==> config.mk <==
export PLATFORM = asap7
export DESIGN_NAME = gtfraw_lat_stamp_fifo
export DESIGN_NICKNAME = d
export VERILOG_FILES = /design/src/rtl/gtfraw_lat_stamp_fifo.sv
export SDC_FILE = /design/constraint.sdc
export NUM_CORES = 1
export LEC_CHECK = 0
export BUFFER_PORTS_ARGS = -buffer_cell BUFx2_ASAP7_75t_R
export CORE_UTILIZATION = 25
export CORNER = TC
export DETAILED_ROUTE_END_ITERATION = 8
export PLACE_DENSITY = 0.39
export REMOVE_ABC_BUFFERS = 1
export SLEW_MARGIN = 5
export SYNTH_ARGS = -nofsm -noshare
export SYNTH_HDL_FRONTEND = slang
export SYNTH_SLANG_ARGS = --single-unit
==> constraint.sdc <==
# times in ps, capacitances in fF
create_clock -name lat_clk -period 780 [get_ports lat_clk]
set_input_delay 0 -clock lat_clk [delete_from_list [all_inputs] [get_ports lat_clk]]
set_output_delay 0 -clock lat_clk [all_outputs]
set_load 1 [all_outputs]
==> src/rtl/gtfraw_lat_stamp_fifo.sv <==
// Latency timestamp capture: free-running timer stamps TX/RX marker events into paired FIFOs
// and presents the oldest TX/RX pair plus the count of samples still to be collected.
module gtfraw_lat_stamp_fifo #(
  parameter int DEPTH   = 16,
  parameter int TIMER_W = 16,
  parameter int CNT_W   = 16
) (
  input  logic               lat_clk,
  input  logic               lat_rst,
  input  logic               lat_enable,
  input  logic               lat_clear,
  input  logic [CNT_W-1:0]   lat_target,
  input  logic               tx_mark,
  input  logic               rx_mark,
  input  logic               lat_pop,
  output logic [TIMER_W-1:0] lat_tx_time,
  output logic [TIMER_W-1:0] lat_rx_time,
  output logic               lat_valid,
  output logic [CNT_W-1:0]   lat_remain,
  output logic               lat_tx_ovf,
  output logic               lat_rx_orph
);

  localparam int AW = $clog2(DEPTH);
  localparam int PW = AW + 1;

  logic [TIMER_W-1:0] timer_r;
  logic [TIMER_W-1:0] tx_mem_r [DEPTH];
  logic [TIMER_W-1:0] rx_mem_r [DEPTH];
  logic [PW-1:0]      tx_wptr_r;
  logic [PW-1:0]      tx_rptr_r;
  logic [PW-1:0]      rx_wptr_r;
  logic [PW-1:0]      rx_rptr_r;
  logic [CNT_W-1:0]   tx_cap_cnt_r;
  logic [CNT_W-1:0]   remain_load_r;

  logic               tx_full_s;
  logic               pair_avail_s;
  logic [PW-1:0]      outstanding_s;
  logic               cap_ok_s;
  logic               tx_acc_s;
  logic               tx_ovf_set_s;
  logic               rx_acc_s;
  logic               rx_orph_set_s;
  logic               pop_acc_s;

  // Acceptance decisions for marks and pops, all from current-cycle state.
  // Read pointers always move together, so wptr difference counts unpaired TX stamps.
  always_comb begin
    tx_full_s     = (tx_wptr_r[AW] != tx_rptr_r[AW]) &&
                    (tx_wptr_r[AW-1:0] == tx_rptr_r[AW-1:0]);
    pair_avail_s  = (tx_wptr_r != tx_rptr_r) && (rx_wptr_r != rx_rptr_r);
    outstanding_s = tx_wptr_r - rx_wptr_r;
    cap_ok_s      = (tx_cap_cnt_r < remain_load_r);
    tx_acc_s      = 1'b0;
    tx_ovf_set_s  = 1'b0;
    rx_acc_s      = 1'b0;
    rx_orph_set_s = 1'b0;
    if (lat_enable && tx_mark && cap_ok_s) begin
      tx_acc_s     = !tx_full_s;
      tx_ovf_set_s = tx_full_s;
    end else begin
      tx_acc_s     = 1'b0;
      tx_ovf_set_s = 1'b0;
    end
    if (lat_enable && rx_mark) begin
      rx_acc_s      = (outstanding_s != {PW{1'b0}}) || tx_acc_s;
      rx_orph_set_s = !rx_acc_s;
    end else begin
      rx_acc_s      = 1'b0;
      rx_orph_set_s = 1'b0;
    end
    pop_acc_s = lat_pop && lat_valid && pair_avail_s;
  end

  // Stamp storage; stale contents are harmless because pointers define occupancy.
  always_ff @(posedge lat_clk) begin
    if (tx_acc_s) begin
      tx_mem_r[tx_wptr_r[AW-1:0]] <= timer_r;
    end
    if (rx_acc_s) begin
      rx_mem_r[rx_wptr_r[AW-1:0]] <= timer_r;
    end
  end

  // Timer, pointers, counters, sticky flags and the registered head pair.
  always_ff @(posedge lat_clk) begin
    if (lat_rst) begin
      timer_r       <= {TIMER_W{1'b0}};
      tx_wptr_r     <= {PW{1'b0}};
      tx_rptr_r     <= {PW{1'b0}};
      rx_wptr_r     <= {PW{1'b0}};
      rx_rptr_r     <= {PW{1'b0}};
      tx_cap_cnt_r  <= {CNT_W{1'b0}};
      remain_load_r <= {CNT_W{1'b0}};
      lat_remain    <= {CNT_W{1'b0}};
      lat_tx_ovf    <= 1'b0;
      lat_rx_orph   <= 1'b0;
      lat_valid     <= 1'b0;
      lat_tx_time   <= {TIMER_W{1'b0}};
      lat_rx_time   <= {TIMER_W{1'b0}};
    end else begin
      timer_r <= timer_r + TIMER_W'(1);
      if (lat_clear) begin
        tx_wptr_r     <= {PW{1'b0}};
        tx_rptr_r     <= {PW{1'b0}};
        rx_wptr_r     <= {PW{1'b0}};
        rx_rptr_r     <= {PW{1'b0}};
        tx_cap_cnt_r  <= {CNT_W{1'b0}};
        remain_load_r <= lat_target;
        lat_remain    <= lat_target;
        lat_tx_ovf    <= 1'b0;
        lat_rx_orph   <= 1'b0;
        lat_valid     <= 1'b0;
      end else begin
        if (tx_acc_s) begin
          tx_wptr_r    <= tx_wptr_r + PW'(1);
          tx_cap_cnt_r <= tx_cap_cnt_r + CNT_W'(1);
        end
        if (rx_acc_s) begin
          rx_wptr_r <= rx_wptr_r + PW'(1);
        end
        if (pop_acc_s) begin
          tx_rptr_r <= tx_rptr_r + PW'(1);
          rx_rptr_r <= rx_rptr_r + PW'(1);
          if (lat_remain != {CNT_W{1'b0}}) begin
            lat_remain <= lat_remain - CNT_W'(1);
          end
        end
        if (tx_ovf_set_s) begin
          lat_tx_ovf <= 1'b1;
        end
        if (rx_orph_set_s) begin
          lat_rx_orph <= 1'b1;
        end
        lat_valid <= pair_avail_s;
        if (pair_avail_s) begin
          lat_tx_time <= tx_mem_r[tx_rptr_r[AW-1:0]];
          lat_rx_time <= rx_mem_r[rx_rptr_r[AW-1:0]];
        end
      end
    end
  end

endmodule

Word level (Yosys, flattened, before mapping)
Memories as Yosys holds them, arrays and structs flattened. A register that Yosys moved wholly into a read port is not among the register bits. Index checks and enable logic that the tools add are counted.

Memories kept: 2. Bits of input ports: 23. Memory bits (writable): 512. Register bits after elaboration: 87. Word-level logic and storage cells: 55. Output and inout port bits: 51.

Memories: rx_mem_r (words 16, width 16, rd ports 1, clocked after Yosys merged registers in 1, wr ports 1, RTL line 29) `logic [TIMER_W-1:0] rx_mem_r [DEPTH];`; tx_mem_r (words 16, width 16, rd ports 1, clocked after Yosys merged registers in 1, wr ports 1, RTL line 28) `logic [TIMER_W-1:0] tx_mem_r [DEPTH];`.

Reduce and logical (&&, ||, !) cells: 17. $add $sub $neg: 8. Magnitude comparators: 1. Bitwise operators: 1. Equality and inequality tests: 4. Multiplexer cells: 11.

Operators by type and width (number): 16-bit 2-to-1 mux (3); 16-bit by 1-bit adder with 16-bit output, second input constant (2); 5-bit by 1-bit adder with 5-bit output, second input constant (4); 16-bit < comparator (1); 16-bit nonzero test (1); 16-bit by 1-bit subtractor with 16-bit output, second input constant (1); 5-bit != test (2); 1-bit 2-to-1 mux (8); 1-bit logical AND (7); 5-bit nonzero test (1); 5-bit subtractor (1); 4-bit == test (1); 2-bit AND reduction (2); 2-bit nonzero test (2); 1-bit zero test (2); 2-bit OR reduction (1); 1-bit logical OR (1); 1-bit != test (1); 1-bit inverter (1).

Depth between registers and ports, before layout
Depth after elaboration: 8. Depth in mapped cells: 11. Mapped depth without buffers: 8.

Least setup slack after synthesis
Ideal clock, no wire load.

Path type: register -> register. Start: register tx_cap_cnt_r[7]. End: memory tx_mem_r[5][10]. Slack: 373.0 ps. Data arrival time: 385.8 ps. Data required time: 758.8 ps. Path buffers: 2. Library setup time: 21.2 ps. Stages on the path, launching flop included: 11. Path through: DFFHQNx1 XNOR2x1 OA211x2 OA211x2 AO221x1 AO221x1 BUFx6f OR5x2 BUFx6f AND2x2 AOI21x1.

Cells in the longest elaborated chain, start to end: 5.

RTL lines: start, declared (RTL line 34) `logic [CNT_W-1:0] tx_cap_cnt_r;`; start signal, assigned (RTL line 94) `tx_cap_cnt_r <= {CNT_W{1'b0}};`; start signal, assigned (RTL line 109) `tx_cap_cnt_r <= {CNT_W{1'b0}};`; start signal, assigned (RTL line 118) `tx_cap_cnt_r <= tx_cap_cnt_r + CNT_W'(1);`; 16-bit < comparator (RTL line 54) `cap_ok_s = (tx_cap_cnt_r < remain_load_r);`; 1-bit logical AND (RTL line 59) `if (lat_enable && tx_mark && cap_ok_s) begin`; 1-bit 2-to-1 mux (RTL line 59); 1-bit 2-to-1 mux (RTL line 78) `if (tx_acc_s) begin`; 1-bit 2-to-1 mux (implied by the code) (RTL line 79) `tx_mem_r[tx_wptr_r[AW-1:0]] <= timer_r;`; end, declared (RTL line 28).

Every way passes these cells.

Final worst setup path
Start: register tx_cap_cnt_r[7]. End: memory rx_mem_r[0][9].

Cells in the longest elaborated chain, start to end: 7.

RTL lines: 16-bit < comparator (RTL line 54); 1-bit logical AND (RTL line 59); 1-bit 2-to-1 mux (RTL line 59); 1-bit logical OR (RTL line 67) `rx_acc_s = (outstanding_s != {PW{1'b0}}) || tx_acc_s;`; 1-bit 2-to-1 mux (RTL line 66) `if (lat_enable && rx_mark) begin`; 1-bit 2-to-1 mux (RTL line 81) `if (rx_acc_s) begin`; 1-bit 2-to-1 mux (implied by the code) (RTL line 82) `rx_mem_r[rx_wptr_r[AW-1:0]] <= timer_r;`; end, declared (RTL line 29).

Every way passes these cells.

==> flow_summary.yaml <==
status:
  status: "complete, but fails checks"
  violations: "slew limit"
clock_network:
  path_clk_slew_ps: 16
  root_buffer: "BUFx8"
  clk_path_buf_depth: 3
  cts_sinks: 631
  cts_tree: "built"
  htreeDepth: 2
  clkLatencyLatePin_ps: 103
  postCtsSetupBuffers: 0
  numCtsBuffers: 39
detailed_routing:
  drc: 0
  dr.pass1.iters: 4
  vias_per_cell: 7.67
  drt_wl_total_um: 12000
  drt_iter0_drc: 588
  wire_per_inst_um: 3.07
  ant_nets: 0
  num_vias: 30000
synth:
  syn_area_sq_um: 449
  yosysMostFrequentCell: "DFFHQNx1"
  yosysTopAreaCell: "DFFHQNx1"
  synthCells: 3529
  async_flop_share: 0
  ys_types: 38
  ys_ff_latch: 631
  synth-main-ff-cell: "DFFHQNx1"
  seq_area_frac_synth: 0.410
  synth_common_cells: "DFFHQNx1 (631), AOI21x1 (507), AND3x1 (393)"
  ys_warn_count: 1
  synth.area.top_cells: "DFFHQNx1 (41%), AOI21x1 (13%), AND3x1 (7.7%), OA211x2 (7.1%), NAND2x1 (7.0%)"
  yosysTopAreaCellShare: 0.410
  avgSynthCellArea_sq_um: 0.127
sta:
  post-route-period-util: 0.795
  clock.fmax_ghz: 1.61
  slew_viol_final: 50
  finalSetupViolCount: 0
  rsz0062_at_grt: "false"
  maxSlewHeadroom: -0.0808
  finClkSkew_ps: 11.6
  tightest_slew_ps: 346
  finalHoldViolCount: 0
  fin_ws_ps: 160
  post-route-min-period_ps: 620
finish:
  ff_latch_area_sq_um: 184
  antenna_cells: 0
  multiInputGateArea_sq_um: 225
  drive_gt1_frac: 0.281
  final_area_sq_um: 470
  syn_to_final_growth_pct: 4.72
  fin_nets: 3508
  fillers: 7942
global_routing:
  grt-ovfl-total: 0
  grt_pass1_vias: 26300
  grt_pass1_wl_um: 17200
  grt_use_total: 0.0714
  grt_start_max_net_pins: 170
placed_design:
  place_area_sq_um: 445
  dp_hpwl_um: 7220
  gp_congestion: 0.531
  pre_cts_ws_ps: 193
  io_buffers: 73
worst_setup_path:
  crit_type: "flop to flop"
  cpMostUsedCell: "OA211x2"
  crit_fanout: 50
  crit_chain: "XNOR2x1, OA211x2, OA211x2, AO221x1, AOI221x1, AO21x2, BUFx6f, NAND2x1, AOI21x1"
  end_kind: "flop"
  critical-path-slowest-cell: "AO21x2"
  cp_top_family: "compound AO/OA/AOI/OAI gates"
  cp.arrival_ps: 698
  cp_num_buf_inv: 1
  startpoint_type: "flop"
  slowest_delay_ps: 95
  critical_path_required_ps: 858
floorplan:
  rows: 156
  die-width_um: 44.4
  die_y_um: 44.4
  start_util: 0.252
  die_area_sq_um: 1970
  core_sq_um: 1780
  ios: 74
pwr:
  powerDensity_nw_per_um2: 4110
  p_leak_nw: 477
  ir_drop_uv: 1630
  power_mw: 1.93
job:
  max_cap_viol_count: 0
worst_hold_path:
  min_path_type: "input pin to flop"
==> cells by family (layout without fill, tap and decap cells) <==
group,Yosys count,count (layout),share of synthesized area
AO/OA/AOI/OAI,871,871,0.225
adder cells (fa/ha/maj),3,3,0.000877
XOR/XNOR,43,43,0.0154
buffers and inverters,667,651,0.0887
AND/OR/NAND/NOR,1314,1314,0.260
flip-flops,631,631,0.410
==> final timing paths <==
path                                      start              end  slack (ps)  cells after the start
worst min-delay path             lat_target[13]   lat_remain[13]          12                      8
worst max-delay path            tx_cap_cnt_r[7]   rx_mem_r[0][9]         160                      9
worst max register to register  tx_cap_cnt_r[7]   rx_mem_r[0][9]         160                      9
worst min register to register  rx_mem_r[13][1]  rx_mem_r[13][1]          53                      1
==> cells in the final DEF (no fill, tap or decap), drive strengths merged, types with 3 or more instances in the layout <==
cell / count
NAND2: 357
OAI21: 13
BUF: 300
AO21: 15
MAJ: 3
AND4: 19
OR4: 11
AO221: 4
INV: 350
OR5: 9
AOI211: 4
OR2: 12
XOR2: 10
OA21: 43
DFFHQN: 631
AND5: 13
AOI21: 507
AO22: 3
OA211: 274
XNOR2: 33
AND2: 283
NOR2: 28
AND3: 393
OR3: 186
==> stage by stage <==
| stage | util | cells | hold WS (ps) | TNS (ps) |
|---|---|---|---|---|
| after global routing | 0.264 | 3904 | 3.32 | 0 |
| final | 0.264 | 3904 | 12.2 | 0 |
| after floorplan | - | 3206 | -5.29 | -475923 |
| after global placement | 0.250 | 3708 | 29.8 | 0 |
| after detailed placement | 0.250 | 3708 | 30.5 | 0 |
| after CTS | 0.263 | 3903 | 0.418 | 0 |
==> area by class of cell <==
| type | instances | area share |
|---|---|---|
| clock inverters | 7 | 0.00205 |
| flip-flops and latches | 631 | 0.392 |
| inverters | 344 | 0.0321 |
| multi-input cells | 2231 | 0.479 |
| repair buffers | 238 | 0.0399 |
| clock buffers | 62 | 0.0309 |
| well taps | 391 | 0.0243 |
==> timing repair <==
action	in CTS	in global routing
hold buffers	126	0
gates resized for setup	0	0
endpoints found under the hold margin	43	0
==> registers in the layout (all words and copies together), names as in the netlist, 16 cells and up <==
| name | flops |
|---|---|
| timer_r | 16 |
| tx_cap_cnt_r | 16 |
| rx_mem_r | 256 |
| tx_mem_r | 256 |
| lat_tx_time | 16 |
| remain_load_r | 16 |
| lat_rx_time | 16 |
| lat_remain | 16 |
==> power breakdown <==
part | switching [mW] | total [mW] | internal, mW
clock | 0.365 | 0.750 | 0.385
combinational | 0.0727 | 0.153 | 0.0801
sequential | 0.0258 | 1.03 | 1.01
==> layer usage <==
| layer | part of all wire | global-route usage | up-vias | wire, um |
|---|---|---|---|---|
| M4 | 0.039 | 0.0116 | 91 | 465 |
| M2 | 0.48 | 0.190 | 17300 | 5800 |
| M5 | 0.013 | 0.00844 | 0 | 151 |
| M3 | 0.46 | 0.138 | 791 | 5560 |
| M1 | - | - | 11700 | - |
| M7 | 0 | 0 | - | 0 |
| M6 | 0 | 0 | 0 | 0 |
==> tightest hold or removal path, cell delays in order <==
cell and delay, ps:
BUFx2 15, BUFx2 17, BUFx2 17, BUFx2 17, NAND2x1 10, BUFx2 20
NAND2x1 9, OA21x2 22
No activity file was read; power rests on OpenSTA's default activity.
